## src/rtl/pipe_hazard_ctrl_pkg.sv

```systemverilog
// pipe_ctrl_pkg
// Shared encodings for the pipeline hazard controller: the two-state FSM
// (normal running / one-cycle load-use stall) and the PC source select codes
// that the fetch stage decodes.
package pipe_ctrl_pkg;

    typedef enum logic {
        ST_RUN    = 1'b0,
        ST_LSTALL = 1'b1
    } state_t;

    localparam logic [1:0] PC_SEL_SEQ = 2'b00;
    localparam logic [1:0] PC_SEL_BR  = 2'b01;
    localparam logic [1:0] PC_SEL_J   = 2'b10;

endpackage

```

## src/rtl/pipe_hazard_ctrl_if.sv

```systemverilog
// pipe_hazard_ctrl_if
// Bundles the execute-stage hazard inputs and the pipeline control outputs.
//   master modport : pipeline side, drives loadad/branch_ex/zero/jump_ex and
//                    receives the enables, flushes, bubble, pc_sel, forwarding
//                    enables (and the performance counters when present)
//   slave modport  : the hazard controller itself
// Build option: STALL_CNT_EN adds stall_cnt/flush_cnt of width CNT_W.
interface pipe_hazard_ctrl_if #(parameter int CNT_W = 16);

    logic       loadad;
    logic       branch_ex;
    logic       zero;
    logic       jump_ex;
    logic       pc_wr;
    logic       ifid_wr;
    logic       idex_wr;
    logic       ifid_flush;
    logic       idex_flush;
    logic       exme_bubble;
    logic [1:0] pc_sel;
    logic       fwd_en_me;
    logic       fwd_en_re;

`ifdef STALL_CNT_EN
    logic [CNT_W-1:0] stall_cnt;
    logic [CNT_W-1:0] flush_cnt;

    modport master (
        output loadad, branch_ex, zero, jump_ex,
        input  pc_wr, ifid_wr, idex_wr, ifid_flush, idex_flush, exme_bubble,
        input  pc_sel, fwd_en_me, fwd_en_re, stall_cnt, flush_cnt
    );

    modport slave (
        input  loadad, branch_ex, zero, jump_ex,
        output pc_wr, ifid_wr, idex_wr, ifid_flush, idex_flush, exme_bubble,
        output pc_sel, fwd_en_me, fwd_en_re, stall_cnt, flush_cnt
    );
`else
    // Counter width only matters when the counters exist.
    if (CNT_W < 1) begin : gCntWidthUnused
    end

    modport master (
        output loadad, branch_ex, zero, jump_ex,
        input  pc_wr, ifid_wr, idex_wr, ifid_flush, idex_flush, exme_bubble,
        input  pc_sel, fwd_en_me, fwd_en_re
    );

    modport slave (
        input  loadad, branch_ex, zero, jump_ex,
        output pc_wr, ifid_wr, idex_wr, ifid_flush, idex_flush, exme_bubble,
        output pc_sel, fwd_en_me, fwd_en_re
    );
`endif

endinterface

```

## src/rtl/pipe_hazard_ctrl_sat_counter.sv

```systemverilog
// sat_counter
// Saturating up-counter used for the stall/flush performance counters.
//   clk   : rising-edge clock
//   rst   : asynchronous active-high reset, clears count
//   inc   : count one event this cycle
//   count : current value, sticks at all-ones
module sat_counter #(
    parameter int CNT_W = 16
) (
    input  logic             clk,
    input  logic             rst,
    input  logic             inc,
    output logic [CNT_W-1:0] count
);

    // Count qualified events, holding at all-ones instead of wrapping so a
    // long run never reads back as a small number.
    always_ff @(posedge clk or posedge rst) begin
        if (rst) begin
            count <= '0;
        end else if (inc && (count != '1)) begin
            count <= count + 1'b1;
        end
    end

endmodule

```

## src/rtl/pipe_hazard_ctrl.sv

```systemverilog
// pipe_hazard_ctrl
// Pipeline control companion to the execute stage. Turns the load-use flag
// and branch/jump outcome into PC/IF-ID/ID-EX write enables, flushes and the
// EX/MEM bubble, and tracks per-stage valid bits from reset so forwarding
// paths only switch on once real instructions reach them.
//   clk, rst : rising-edge clock, asynchronous active-high reset
//   bus      : pipe_hazard_ctrl_if.slave (hazard inputs, control outputs)
// Parameters: CNT_W (counter width), FLUSH_SLOTS (1 = IF/ID, 2 = IF/ID + ID/EX)
// Build option: STALL_CNT_EN instantiates stall/flush saturating counters.
module pipe_hazard_ctrl
    import pipe_ctrl_pkg::*;
#(
    parameter int CNT_W       = 16,
    parameter int FLUSH_SLOTS = 2
) (
    input  logic              clk,
    input  logic              rst,
    pipe_hazard_ctrl_if.slave bus
);

    state_t state, nextState;
    logic   vId, vEx, vMe, vWb;
    logic   nextVId, nextVEx, nextVMe, nextVWb;
    logic   ldQ, redirect, redirectTaken;
    logic   pcWr, ifidWr, idexWr, ifidFlush, idexFlush, bubble;
    logic [1:0] pcSel;

    // A load-use hit needs both the consumer (EX) and the load (MEM) to be
    // real instructions. In LSTALL the load has moved on to WB and is
    // forwarded from there, so the flag is ignored.
    assign ldQ      = (state == ST_RUN) && bus.loadad && vEx && vMe;
    assign redirect = vEx && (bus.jump_ex || (bus.branch_ex && bus.zero));

    // State and valid bits are the only storage; reset clears them at once so
    // the forwarding enables drop without waiting for a clock edge.
    always_ff @(posedge clk or posedge rst) begin
        if (rst) begin
            state <= ST_RUN;
            vId   <= 1'b0;
            vEx   <= 1'b0;
            vMe   <= 1'b0;
            vWb   <= 1'b0;
        end else begin
            state <= nextState;
            vId   <= nextVId;
            vEx   <= nextVEx;
            vMe   <= nextVMe;
            vWb   <= nextVWb;
        end
    end

    // Next-state and control outputs. A load-use stall wins over a redirect
    // because the branch operands in EX are stale that cycle; the branch is
    // re-evaluated in LSTALL with forwarded data. Otherwise the pipeline
    // simply advances and the valid bits shift down one stage.
    always_comb begin
        nextState     = ST_RUN;
        nextVId       = 1'b1;
        nextVEx       = vId;
        nextVMe       = vEx;
        nextVWb       = vMe;
        pcWr          = 1'b1;
        ifidWr        = 1'b1;
        idexWr        = 1'b1;
        ifidFlush     = 1'b0;
        idexFlush     = 1'b0;
        bubble        = 1'b0;
        pcSel         = PC_SEL_SEQ;
        redirectTaken = 1'b0;
        if (ldQ) begin
            pcWr      = 1'b0;
            ifidWr    = 1'b0;
            idexWr    = 1'b0;
            bubble    = 1'b1;
            nextState = ST_LSTALL;
            nextVId   = vId;
            nextVEx   = vEx;
            nextVMe   = 1'b0;
        end else if (redirect) begin
            redirectTaken = 1'b1;
            pcSel         = bus.jump_ex ? PC_SEL_J : PC_SEL_BR;
            ifidFlush     = 1'b1;
            idexFlush     = (FLUSH_SLOTS == 2);
            nextVId       = 1'b0;
            nextVEx       = (FLUSH_SLOTS == 2) ? 1'b0 : vId;
        end
    end

    assign bus.pc_wr       = pcWr;
    assign bus.ifid_wr     = ifidWr;
    assign bus.idex_wr     = idexWr;
    assign bus.ifid_flush  = ifidFlush;
    assign bus.idex_flush  = idexFlush;
    assign bus.exme_bubble = bubble;
    assign bus.pc_sel      = pcSel;
    assign bus.fwd_en_me   = vMe;
    assign bus.fwd_en_re   = vWb;

`ifdef STALL_CNT_EN
    sat_counter #(.CNT_W(CNT_W)) uStallCnt (
        .clk   (clk),
        .rst   (rst),
        .inc   (bubble),
        .count (bus.stall_cnt)
    );

    sat_counter #(.CNT_W(CNT_W)) uFlushCnt (
        .clk   (clk),
        .rst   (rst),
        .inc   (redirectTaken),
        .count (bus.flush_cnt)
    );
`else
    // Counter width only matters when the counters exist.
    if (CNT_W < 1) begin : gCntWidthUnused
    end
`endif

endmodule
```

## src/flat_wrapper.sv

```systemverilog
// flat-port wrapper written by rule: the top's interface ports become plain ports
module pipe_hazard_ctrl_flat import pipe_ctrl_pkg::*;
#(
    parameter int CNT_W       = 16,
    parameter int FLUSH_SLOTS = 2
)
  (clk, rst, bus_loadad, bus_branch_ex, bus_zero, bus_jump_ex, bus_pc_wr, bus_ifid_wr, bus_idex_wr, bus_ifid_flush, bus_idex_flush, bus_exme_bubble, bus_pc_sel, bus_fwd_en_me, bus_fwd_en_re);
  pipe_hazard_ctrl_if #(.CNT_W(CNT_W)) bus_i ();
  input  logic clk;
  input  logic rst;
  input wire logic [$bits(bus_i.loadad)-1:0] bus_loadad;
  input wire logic [$bits(bus_i.branch_ex)-1:0] bus_branch_ex;
  input wire logic [$bits(bus_i.zero)-1:0] bus_zero;
  input wire logic [$bits(bus_i.jump_ex)-1:0] bus_jump_ex;
  output wire logic [$bits(bus_i.pc_wr)-1:0] bus_pc_wr;
  output wire logic [$bits(bus_i.ifid_wr)-1:0] bus_ifid_wr;
  output wire logic [$bits(bus_i.idex_wr)-1:0] bus_idex_wr;
  output wire logic [$bits(bus_i.ifid_flush)-1:0] bus_ifid_flush;
  output wire logic [$bits(bus_i.idex_flush)-1:0] bus_idex_flush;
  output wire logic [$bits(bus_i.exme_bubble)-1:0] bus_exme_bubble;
  output wire logic [$bits(bus_i.pc_sel)-1:0] bus_pc_sel;
  output wire logic [$bits(bus_i.fwd_en_me)-1:0] bus_fwd_en_me;
  output wire logic [$bits(bus_i.fwd_en_re)-1:0] bus_fwd_en_re;
  assign bus_i.loadad = bus_loadad;
  assign bus_i.branch_ex = bus_branch_ex;
  assign bus_i.zero = bus_zero;
  assign bus_i.jump_ex = bus_jump_ex;
  assign bus_pc_wr = bus_i.pc_wr;
  assign bus_ifid_wr = bus_i.ifid_wr;
  assign bus_idex_wr = bus_i.idex_wr;
  assign bus_ifid_flush = bus_i.ifid_flush;
  assign bus_idex_flush = bus_i.idex_flush;
  assign bus_exme_bubble = bus_i.exme_bubble;
  assign bus_pc_sel = bus_i.pc_sel;
  assign bus_fwd_en_me = bus_i.fwd_en_me;
  assign bus_fwd_en_re = bus_i.fwd_en_re;
  pipe_hazard_ctrl #(.CNT_W(CNT_W), .FLUSH_SLOTS(FLUSH_SLOTS)) u_core (.clk(clk), .rst(rst), .bus(bus_i));
endmodule
```

## config.mk

```make
export PLATFORM = ihp-sg13g2
export DESIGN_NAME = pipe_hazard_ctrl_flat
export DESIGN_NICKNAME = d
export VERILOG_FILES = /design/src/rtl/pipe_hazard_ctrl_pkg.sv /design/src/rtl/pipe_hazard_ctrl_if.sv /design/src/rtl/pipe_hazard_ctrl_sat_counter.sv /design/src/rtl/pipe_hazard_ctrl.sv /design/src/flat_wrapper.sv
export SDC_FILE = /design/constraint.sdc
export NUM_CORES = 1
export LEC_CHECK = 0
export ABC_CLOCK_PERIOD_IN_PS = 1600
export BUFFER_PORTS_ARGS = -buffer_cell sg13g2_buf_4
export CAP_MARGIN = 20
export CORE_AREA = 35 35 98 101
export CTS_BUF_LIST = sg13g2_buf_4 sg13g2_buf_8
export DETAILED_ROUTE_END_ITERATION = 8
export DIE_AREA = 0 0 133 136
export HOLD_SLACK_MARGIN = 0.03
export SYNTH_ARGS = -nofsm -noshare
export SYNTH_HDL_FRONTEND = slang
export SYNTH_HIERARCHICAL = 1
export SYNTH_SLANG_ARGS = --single-unit
export TNS_END_PERCENT = 100
```

## constraint.sdc

```tcl
create_clock -name clk -period 1.6 [get_ports clk]
set_input_delay 0.08 -clock clk [delete_from_list [all_inputs] [get_ports clk]]
set_output_delay 0.08 -clock clk [all_outputs]
set_load 0.02 [all_outputs]
```

[After elaboration in Yosys (flattened, before gate mapping)]
Cells that the tools add are included.
Word-level totals
  register bits after elaboration: 5
  latch bits: 0
  RAM bits: 0
  bits in read-only memories: 0
  input bits: 6
  output and inout bits: 10
  logic and storage cells: 22
  memories: 0
Operators by class
  add/sub/neg operators: 0
  $mul: 0
  div/mod/pow operators: 0
  order comparisons: 0
  equal/unequal tests: 0
  shift operators: 0
  muxes and demuxes: 10
  bitwise logic cells: 1
  reduce and logical (&&, ||, !) cells: 6
Operator list (count)
  $mux 1: 7
  $mux 2: 3
  $logic_and 1x1->1: 5
  $logic_or 1x1->1: 1
  $not 1->1: 1

[Longest topological paths before layout]
Gate-level depths: netlist of run 1.
  depth in word-level cells: 5
  gate-level depth with buffers: 4
  depth with buffers taken out: 3

[Worst setup path before layout of run 1]
OpenSTA, ideal clock, no wires.
  path kind: register to output
  from: register u_core.vMe, in the netlist u_core/bus.fwd_en_me
  to: output bus_ifid_wr
  data arrival time: 0.804 ns
  required time: 1.520 ns
  path slack: 0.716 ns
  cell stages (with the launch flop): 5
  buffers on the path: 1
  path through: dfrbpq_1 > nand3b_1 > nor2_2 > inv_1 > buf_1
On the way
  cells in the longest elaborated chain, start to end: 2
RTL lines
  start: declaration: line pipe_hazard_ctrl.sv:22  | logic vId, vEx, vMe, vWb;
  start signal: assignment: line pipe_hazard_ctrl.sv:47  | vMe <= nextVMe;
  $logic_and 1x1->1: line pipe_hazard_ctrl.sv:31  | assign ldQ = (state == ST_RUN) && bus.loadad && vEx && vMe;
  $mux 1
  end: declaration: line flat_wrapper.sv:16  | output wire logic [$bits(bus_i.ifid_wr)-1:0] bus_ifid_wr;
Every way passes these cells.

[Worst setup path in the final report of run 1]
  from: register u_core.vMe, in the netlist u_core/bus.fwd_en_me
  to: output bus_ifid_wr
On the way
  cells in the longest elaborated chain, start to end: 2
RTL lines
  $logic_and 1x1->1: line pipe_hazard_ctrl.sv:31
  $mux 1: line pipe_hazard_ctrl.sv:70  | if (ldQ) begin
Every way passes these cells.

==> impl_metrics.py, run 1 <==
metrics = {
    "sta": {
        "slew_viol_final": 0,
        "hold_viol": 0,
        "setup_tns_ns": 0,
        "rsz0062_at_grt": "no",
        "finalCritPeriodShare": 0.561,
        "drv_fanout": 0,
        "final.setup_skew_ns": 0.000328,
        "slew_headroom": 0.937,
        "max_freq_ghz": 1.11,
        "finalSetupViolations": 0,
        "period_needed_ns": 0.898,
        "worst_pin_slew_ns": 0.157,
    },
    "routing": {
        "drt_iter0_drc": 1,
        "wire_per_inst_um": 30.2,
        "post_drt_via_cell_ratio": 4.55,
        "ant_nets": 0,
        "dr.pass1.iters": 2,
        "drc_errors": 0,
        "routed_wl_um": 1150,
        "via_count": 173,
    },
    "pwr": {
        "power.density_nw_per_um2": 890,
        "max-vdd-ir-drop_mv": 2.72,
        "p_leak_nw": 198,
    },
    "synthesis": {
        "synthTopCellsByArea": "dfrbpq_1 (61%), and2_1 (6.8%), buf_1 (5.5%), inv_1 (5.5%), mux2_1 (4.5%)",
        "syn-num-nets": 28,
        "synthCells": 22,
        "yosysSeqAreaShare": 0.614,
        "synth_area_leader_cell": "dfrbpq_1",
        "avgSynthCellArea_um2": 18.1,
        "synth-seq-cells": 5,
        "netlist_area_um2": 399,
        "synth_cell_types": 11,
        "synth_top_area_share": 0.614,
        "yosysWarningCount": 4,
    },
    "floorplan": {
        "dieArea_um2": 18100,
        "fp-row-count": 16,
        "ios": 16,
        "fp.dieW_um": 133,
        "initial_utilization": 0.105,
        "fp.dieH_um": 136,
        "coreArea_um2": 3800,
        "taps": 0,
    },
    "finish": {
        "final_common_cell": "buf_4",
        "drive_above_1_share": 0.500,
        "area_delta_synth_final_pct": 61.4,
        "n_antenna_cell": 0,
        "fillCellCount": 293,
        "final_cells": 38,
        "layout_common_cells": "buf_4 (18), inv_1 (5), dfrbpq_1 (5), and2_1 (3)",
        "finalNetCount": 45,
    },
    "clock_tree": {
        "clockBufferDepth": 2,
        "clockRootBuffer": "buf_4",
        "clock_latency_ns": 0.16,
        "ctsHoldBuffers": 0,
        "htree_levels": 1,
        "cts-resized-gates": 0,
        "cts_tree": "built",
        "clock-sinks": 5,
        "cts_buffers": 3,
        "path_clk_slew_ns": 0.03,
        "postCtsSetupBuffers": 0,
    },
    "worst_setup_path": {
        "path_buf_inv": 2,
        "end_kind": "output port",
        "critical_path.top_delay_family": "simple AND/OR/NAND/NOR gates",
        "arrival_ns": 0.82,
        "critical_path_class": "flop to output port",
        "cp_cell_sequence": "nand3b_1 -> nor2_2 -> inv_1 -> buf_4",
        "crit_required_ns": 1.52,
        "crit_path_start_kind": "flop",
        "slowest_stage": "dfrbpq_1",
        "critical-path-max-stage-delay_ns": 0.19,
        "crit_fanout": 6,
    },
    "flow_run": {
        "cap_violations": 0,
    },
    "global_route": {
        "grt_antenna_before_repair": 0,
        "grtUsageTotal": 0.00930,
        "grt_start_max_net_pins": 7,
        "overflow": 0,
        "grt_pass1_wl_um": 1580,
        "grt_pass1_vias": 204,
    },
    "place": {
        "place_hpwl_um": 1060,
        "gp_congestion": 0.529,
        "dp_cells": 34,
        "io_buffers": 15,
    },
    "outcome": {
        "run_status": "complete, no violations",
    },
    "worst_hold_path": {
        "hold_path.class": "input pin to flop",
    },
}
==> worst min-delay path, delay by kind of cell <==
kind / cells / cell delay [ns]
buffers and inverters: 1 / 0.06
AND/OR/NAND/NOR: 2 / 0.13
==> cell usage after synthesis <==
master / instances
dfrbpq_1: 5
nand3b_1: 1
nor2_2: 1
and2_1: 3
nor2_1: 1
buf_1: 3
and3_1: 1
inv_1: 4
a21o_1: 1
mux2_1: 1
o21ai_1: 1
==> routing by layer <==
metal	vias to the layer above	global-route usage	routed length, um
Metal5	-	0	0
Metal4	0	0	0
Metal1	102	-	-
Metal3	0	0.0207	651
Metal2	71	0.0157	495
==> final timing paths <==
path	from	end	slack (ns)	cells after the start
worst min-delay path	bus_loadad	u_core/state$_DFF_PP0_	0.15	3
worst min register to register	u_core/bus.fwd_en_me$_DFF_PP0_	u_core/bus.fwd_en_re$_DFF_PP0_	0.22	0
min in group asynchronous	rst	u_core/bus.fwd_en_re$_DFF_PP0_	0.22	2
worst max-delay path	u_core/bus.fwd_en_me$_DFF_PP0_	bus_ifid_wr	0.70	4
max in group asynchronous	rst	u_core/bus.fwd_en_me$_DFF_PP0_	1.36	2
worst max register to register	u_core/bus.fwd_en_me$_DFF_PP0_	u_core/vId$_DFFE_PP0N_	0.83	3
==> logic make-up (layout without fill, tap and decap cells) <==
| kind of cell | after synthesis | count (layout) | synth area share |
|---|---|---|---|
| compound gates | 2 | 2 | 0.0545 |
| flops | 5 | 5 | 0.614 |
| mux | 1 | 1 | 0.0455 |
| simple gates | 7 | 7 | 0.177 |
| buf+inv | 7 | 23 | 0.109 |
==> power breakdown <==
group / switching, mW / internal (mW)
registers: 0.0165 / 0.244
logic: 0.105 / 0.106
clock network: 0.0325 / 0.0700
total: 0.154 / 0.419
==> registers in the layout, indices dropped and copies added, names as in the netlist <==
name and cells:
u_core/bus.fwd_en_re 1, u_core/state 1, u_core/vId 1, u_core/vEx 1, u_core/bus.fwd_en_me 1
==> area by class of cell <==
type | instances | area (um2) | share of cell area
Inverter | 4 | 21.8 | 0.0338
Multi-Input combinational cell | 10 | 111 | 0.172
Clock buffer | 3 | 43.5 | 0.0676
Clock inverter | 1 | 5.44 | 0.00845
Sequential cell | 5 | 245 | 0.380
Timing Repair Buffer | 15 | 218 | 0.338
==> metrics by stage <==
stage | util | cell area (um2) | hold slack, ns | worst slack (ns) | total power [mW]
after global placement | 0.156 | 595 | 0.215 | 0.855 | 0.476
after CTS | 0.169 | 644 | 0.154 | 0.673 | 0.584
after global routing | 0.169 | 644 | 0.158 | 0.617 | 0.605
after detailed placement | 0.156 | 595 | 0.214 | 0.828 | 0.480
after floorplan | - | 399 | 0.251 | 0.716 | 0.364
final | 0.169 | 644 | 0.152 | 0.702 | 0.573
Note: power is estimated with default switching activity, not from simulation.
==> run 2: changes to the inputs <==
- ABC_AREA: default -> 1
- ABC_CLOCK_PERIOD_IN_PS: 1600 -> 800
- clock period: 1.6 -> 0.8 ns (I/O delays scaled with it)
==> run 2 against run 1 <==
Highest routed layer unchanged. Core utilization grew 1.7 points. Final cell count grew 21%. Flip-flop and latch count is the same. Sequential power grew 110%. Area after synthesis grew 7.7%. Non-clock buffer count grew 2. Setup slack lost 0.67 ns. Clock power grew 100%. Synthesized cell count grew 27%.
==> impl_metrics.py, run 2 <==
metrics = {
    "outcome": {
        "run_status": "complete, no violations",
    },
    "synthesis": {
        "avgSynthCellArea_um2": 15.4,
        "synth_area_leader_cell": "dfrbpq_1",
        "synth_compound_area_frac": 0,
        "synthCells": 28,
        "synth.most_common_cell": "nand2_1",
        "synth_mux_area_frac": 0,
        "synth_common_cells": "nand2_1 (6), dfrbpq_1 (5), buf_1 (3), inv_1 (3), nand2_2 (3)",
        "yosysSeqAreaShare": 0.570,
        "synth_comb_area_leader": "simple AND/OR/NAND/NOR gates",
        "synth-seq-cells": 5,
        "yosysWarningCount": 4,
        "synth_xor_area_frac": 0,
        "netlist_area_um2": 430,
        "synth-main-ff-cell": "dfrbpq_1",
        "yosys.area_share.simple": 0.342,
        "synthTopCellsByArea": "dfrbpq_1 (57%), nand2_1 (10%), nand2_2 (7.6%), buf_1 (5.1%), nand2b_1 (4.2%)",
        "synth_cell_types": 10,
        "synth_top_area_share": 0.570,
        "syn-num-nets": 34,
    },
    "worst_hold_path": {
        "hold_path.class": "input pin to asynchronous set/reset pin",
    },
    "global_route": {
        "grt_antenna_before_repair": 0,
        "grt_pass1_vias": 221,
        "grt_start_max_net_pins": 6,
        "grtUsageTotal": 0.0108,
        "overflow": 0,
        "grt_pass1_wl_um": 1810,
    },
    "sta": {
        "finalCritPeriodShare": 0.962,
        "final.setup_skew_ns": 0.000429,
        "period_needed_ns": 0.770,
        "drv_fanout": 0,
        "hold_viol": 0,
        "worst_pin_slew_ns": 0.138,
        "slew_viol_final": 0,
        "rsz0062_at_grt": "yes",
        "finalSetupViolations": 0,
        "hold_slack_ns": 0.183,
        "max_freq_ghz": 1.30,
        "slew_headroom": 0.945,
    },
    "pwr": {
        "p_total_mw": 1.24,
        "max-vdd-ir-drop_mv": 5.67,
        "power.density_nw_per_um2": 1750,
        "p_leak_nw": 197,
    },
    "floorplan": {
        "coreArea_um2": 3800,
        "ios": 16,
        "fp-row-count": 16,
        "dieArea_um2": 18100,
        "initial_utilization": 0.113,
        "taps": 0,
        "fp.dieH_um": 136,
        "fp.dieW_um": 133,
    },
    "worst_setup_path": {
        "critical_path.top_delay_family": "simple AND/OR/NAND/NOR gates",
        "path_buf_inv": 1,
        "critical-path-max-stage-delay_ns": 0.18,
        "path_depth": 4,
        "arrival_ns": 0.73,
        "critical_path_class": "flop to output port",
        "crit_fanout": 5,
        "slowest_stage": "dfrbpq_1",
        "r2r_cells": 5,
        "end_kind": "output port",
        "cp_cell_sequence": "nand2b_1 -> nor2_2 -> nor3_1 -> buf_4",
        "crit_path_start_kind": "flop",
        "crit_required_ns": 0.76,
    },
    "clock_tree": {
        "htree_levels": 1,
        "clockRootBuffer": "buf_4",
        "clockBufferDepth": 2,
        "clock_latency_ns": 0.16,
        "cts_buffers": 3,
        "cts_tree": "built",
        "clock-sinks": 5,
        "path_clk_slew_ns": 0.03,
        "ctsHoldBuffers": 0,
    },
    "routing": {
        "drc_errors": 0,
        "routed_wl_um": 1370,
        "drt_iter0_drc": 2,
        "via_count": 210,
        "ant_nets": 0,
        "post_drt_via_cell_ratio": 4.57,
        "dr.pass1.iters": 2,
        "wire_per_inst_um": 29.8,
    },
    "finish": {
        "area_delta_synth_final_pct": 64.6,
        "final_common_cell": "buf_4",
        "drive_above_1_share": 0.587,
        "fin_util": 0.186,
        "regArea_um2": 249,
        "layout_common_cells": "buf_4 (19), nand2_1 (5), inv_1 (4), nand2_2 (4), dfrbpq_1 (3)",
        "multi_input_area_um2": 154,
        "n_antenna_cell": 0,
        "finalNetCount": 53,
        "fillCellCount": 287,
    },
    "place": {
        "gp_congestion": 0.491,
        "place_hpwl_um": 1160,
        "io_buffers": 15,
    },
    "flow_run": {
        "cap_violations": 0,
    },
}
[run 2: changes by cell type in the layout (fill, tap and decap cells not counted), moves of 2 or more]
cell / change
and2_1: -3
dfrbpq_1: -2
dfrbpq_2: +2
nand2_1: +5
nand2_2: +4
nand2b_1: +2
nor3_1: +2
[run 2: per-layer routing]
metal	routed length, um	up-vias	share of wire	global-route usage
Metal3	590	0	0.43	0.0174
Metal5	0	-	0	0
Metal4	0	0	0	0
Metal2	783	89	0.57	0.0269
Metal1	-	121	-	-
[run 2: final cells by class]
cell class,count,share of cell area
repair buffers,17,0.338
inverters,3,0.0231
flip-flops and latches,5,0.351
multi-input cells,17,0.218
clock buffers,3,0.0615
clock inverters,1,0.00769
[run 2: timing repair]
item	CTS	global route
resized for setup	0	4
gates cloned	0	0
pin swaps	1	1
setup endpoints to repair	6	4
setup buffers	2	0
[run 2: cell families after synthesis]
kind of cell           count (synthesis)
AND/OR/NAND/NOR                       17
flip-flops                             5
buffers and inverters                  6
[run 2: worst register-to-register path, stage by stage (launching register included)]
cell      delay [ns]
dfrbpq_1        0.17
nand2b_1        0.10
nor2_2          0.13
buf_1           0.13
nand2_2         0.06
nand2_2         0.04
[run 2: stage by stage]
stage,area [um2],TNS (ns),setup slack [ns],instances
6_report,708,0,0.0303,46
2_1_floorplan,430,0,0.00176,28
3_5_place_dp,626,0,0.0922,40
5_1_grt,708,-0.00867,-0.00371,46
4_1_cts,697,0,0.00888,46
3_3_place_gp,626,0,0.134,40
[run 2: final timing paths]
kind                                           startpoint                        endpoint  slack (ns)
max                                u_core/state$_DFF_PP0_                   bus_pc_sel[0]        0.03
min                                                   rst  u_core/bus.fwd_en_me$_DFF_PP0_        0.18
max reg2reg                        u_core/state$_DFF_PP0_          u_core/vId$_DFFE_PP0N_        0.06
min reg2reg                u_core/bus.fwd_en_me$_DFF_PP0_  u_core/bus.fwd_en_re$_DFF_PP0_        0.23
max in group asynchronous                             rst  u_core/bus.fwd_en_re$_DFF_PP0_        0.60
min in group clk                               bus_loadad          u_core/state$_DFF_PP0_        0.20
[run 2: where the power goes]
| part | switching [mW] | internal [mW] | total, mW |
|---|---|---|---|
| clock network | 0.0697 | 0.140 | 0.210 |
| registers | 0.0478 | 0.500 | 0.547 |
| logic | 0.245 | 0.237 | 0.483 |
==> run 3: changes to the inputs <==
- BUFFER_PORTS_ARGS: -buffer_cell sg13g2_buf_4 -> -buffer_cell sg13g2_buf_2
- PLACE_DENSITY_LB_ADDON: default -> 0.2
==> run 3 against run 2 <==
Hold slack lost 0.027 ns. Combinational power shrank 18%. Highest routed layer unchanged. Largest cell class unchanged. Global-route usage is the same.
==> impl_metrics.py, run 3 (same netlist as run 2, synthesis figures left out) <==
metrics = {
    "flow_run": {
        "cap_violations": 0,
    },
    "global_route": {
        "grt_pass1_wl_um": 1720,
        "overflow": 0,
        "grt_pass1_vias": 227,
        "grtUsageTotal": 0.0108,
        "grt_start_max_net_pins": 6,
        "grt_antenna_before_repair": 0,
    },
    "clock_tree": {
        "clock-sinks": 5,
        "clock_latency_ns": 0.16,
        "cts_tree": "built",
        "clockBufferDepth": 2,
        "htree_levels": 1,
        "clockRootBuffer": "buf_4",
        "cts_buffers": 3,
        "path_clk_slew_ns": 0.03,
    },
    "place": {
        "dp_cells": 40,
        "dp_slack_ns": 0.136,
        "gp_congestion": 0.513,
        "place_hpwl_um": 1090,
        "io_buffers": 15,
    },
    "pwr": {
        "max-vdd-ir-drop_mv": 8.67,
        "p_leak_nw": 198,
        "power.density_nw_per_um2": 1860,
    },
    "finish": {
        "fin_util": 0.162,
        "fillCellCount": 299,
        "drive_above_1_share": 0.600,
        "area_delta_synth_final_pct": 43.5,
        "n_antenna_cell": 0,
        "final_common_cell": "buf_2",
        "layout_common_cells": "buf_2 (15), nand2_1 (5), inv_1 (4), nand2_2 (4)",
        "finalNetCount": 52,
        "final_cells": 45,
    },
    "routing": {
        "dr.pass1.iters": 2,
        "routed_wl_um": 1260,
        "post_drt_via_cell_ratio": 4.47,
        "drc_errors": 0,
        "wire_per_inst_um": 28.0,
        "drt_iter0_drc": 3,
        "via_count": 201,
        "ant_nets": 0,
    },
    "worst_setup_path": {
        "crit_fanout": 5,
        "critical-path-max-stage-delay_ns": 0.18,
        "rrSetupSlack_ns": 0.11,
        "end_kind": "output port",
        "r2r_cells": 5,
        "path_buf_inv": 1,
        "critical_path_class": "flop to output port",
        "critical_path.top_delay_family": "simple AND/OR/NAND/NOR gates",
        "crit_path_start_kind": "flop",
        "slowest_stage": "dfrbpq_1",
        "arrival_ns": 0.70,
        "crit_required_ns": 0.76,
        "path_depth": 4,
        "cp_cell_sequence": "nand2b_1 -> nor2_2 -> nor3_1 -> buf_2",
    },
    "sta": {
        "final.setup_skew_ns": 0.000564,
        "setup_ws_ns": 0.0595,
        "hold_slack_ns": 0.156,
        "period_needed_ns": 0.740,
        "setup_tns_ns": 0,
        "max_freq_ghz": 1.35,
        "worst_pin_slew_ns": 0.130,
        "drv_fanout": 0,
        "slew_viol_final": 0,
        "hold_viol": 0,
        "finalSetupViolations": 0,
        "rsz0062_at_grt": "no",
        "slew_headroom": 0.948,
        "finalCritPeriodShare": 0.926,
    },
    "worst_hold_path": {
        "hold_path.class": "input pin to flop",
        "whs_path_depth": 4,
    },
    "floorplan": {
        "dieArea_um2": 18100,
        "ios": 16,
        "fp-row-count": 16,
        "taps": 0,
        "initial_utilization": 0.113,
        "fp.dieW_um": 133,
        "coreArea_um2": 3800,
        "fp.dieH_um": 136,
    },
    "outcome": {
        "run_status": "complete, no violations",
    },
}
-- run 3: area by class of cell --
type / count / area (um2) / share of cell area
multi-input combinational: 17 / 160 / 0.259
clock buffer: 3 / 43.5 / 0.0706
clock inverter: 1 / 5.44 / 0.00882
inverter: 3 / 16.3 / 0.0265
sequential: 5 / 249 / 0.403
timing repair buffer: 16 / 143 / 0.232
-- run 3: timing repair --
| item | CTS | global route |
|---|---|---|
| setup buffers | 1 | 0 |
| hold buffers | 0 | 0 |
| pin swaps | 1 | 1 |
| setup endpoints to repair | 4 | 6 |
| gates resized for setup | 0 | 5 |
-- run 3: through the flow --
| stage | power, mW | instance area, um2 |
|---|---|---|
| finish | 1.15 | 617 |
| global route | 1.22 | 617 |
| CTS | 1.15 | 601 |
| detailed placement | 0.929 | 544 |
| global placement | 0.942 | 544 |
| floorplan | 0.763 | 430 |
-- run 3: path summary, 6_finish.rpt --
| kind | from | to |
|---|---|---|
| max in group asynchronous | rst | u_core/bus.fwd_en_re$_DFF_PP0_ |
| hold reg to reg | u_core/bus.fwd_en_me$_DFF_PP0_ | u_core/bus.fwd_en_re$_DFF_PP0_ |
| setup / recovery | u_core/state$_DFF_PP0_ | bus_pc_sel[0] |
| hold / removal | bus_loadad | u_core/vEx$_DFFE_PP0N_ |
| min in group asynchronous | rst | u_core/bus.fwd_en_me$_DFF_PP0_ |
| setup reg to reg | u_core/state$_DFF_PP0_ | u_core/vId$_DFFE_PP0N_ |
-- run 3: per-layer routing --
layer / vias to the layer above / global-route usage / wire [um]
Metal2: 82 / 0.0134 / 423
Metal4: 0 / 0 / 0
Metal1: 119 / - / -
Metal3: 0 / 0.0278 / 834
Metal5: - / 0 / 0
-- run 3: worst min-delay path, delay by kind of cell --
kind          cells  cell delay, ns
simple gates      3            0.17
buf+inv           1            0.06
-- run 3: power by group --
part | internal, mW | switching, mW | total, mW
logic | 0.160 | 0.236 | 0.396
clock network | 0.140 | 0.0683 | 0.209
registers | 0.500 | 0.0451 | 0.545
total | 0.799 | 0.350 | 1.15
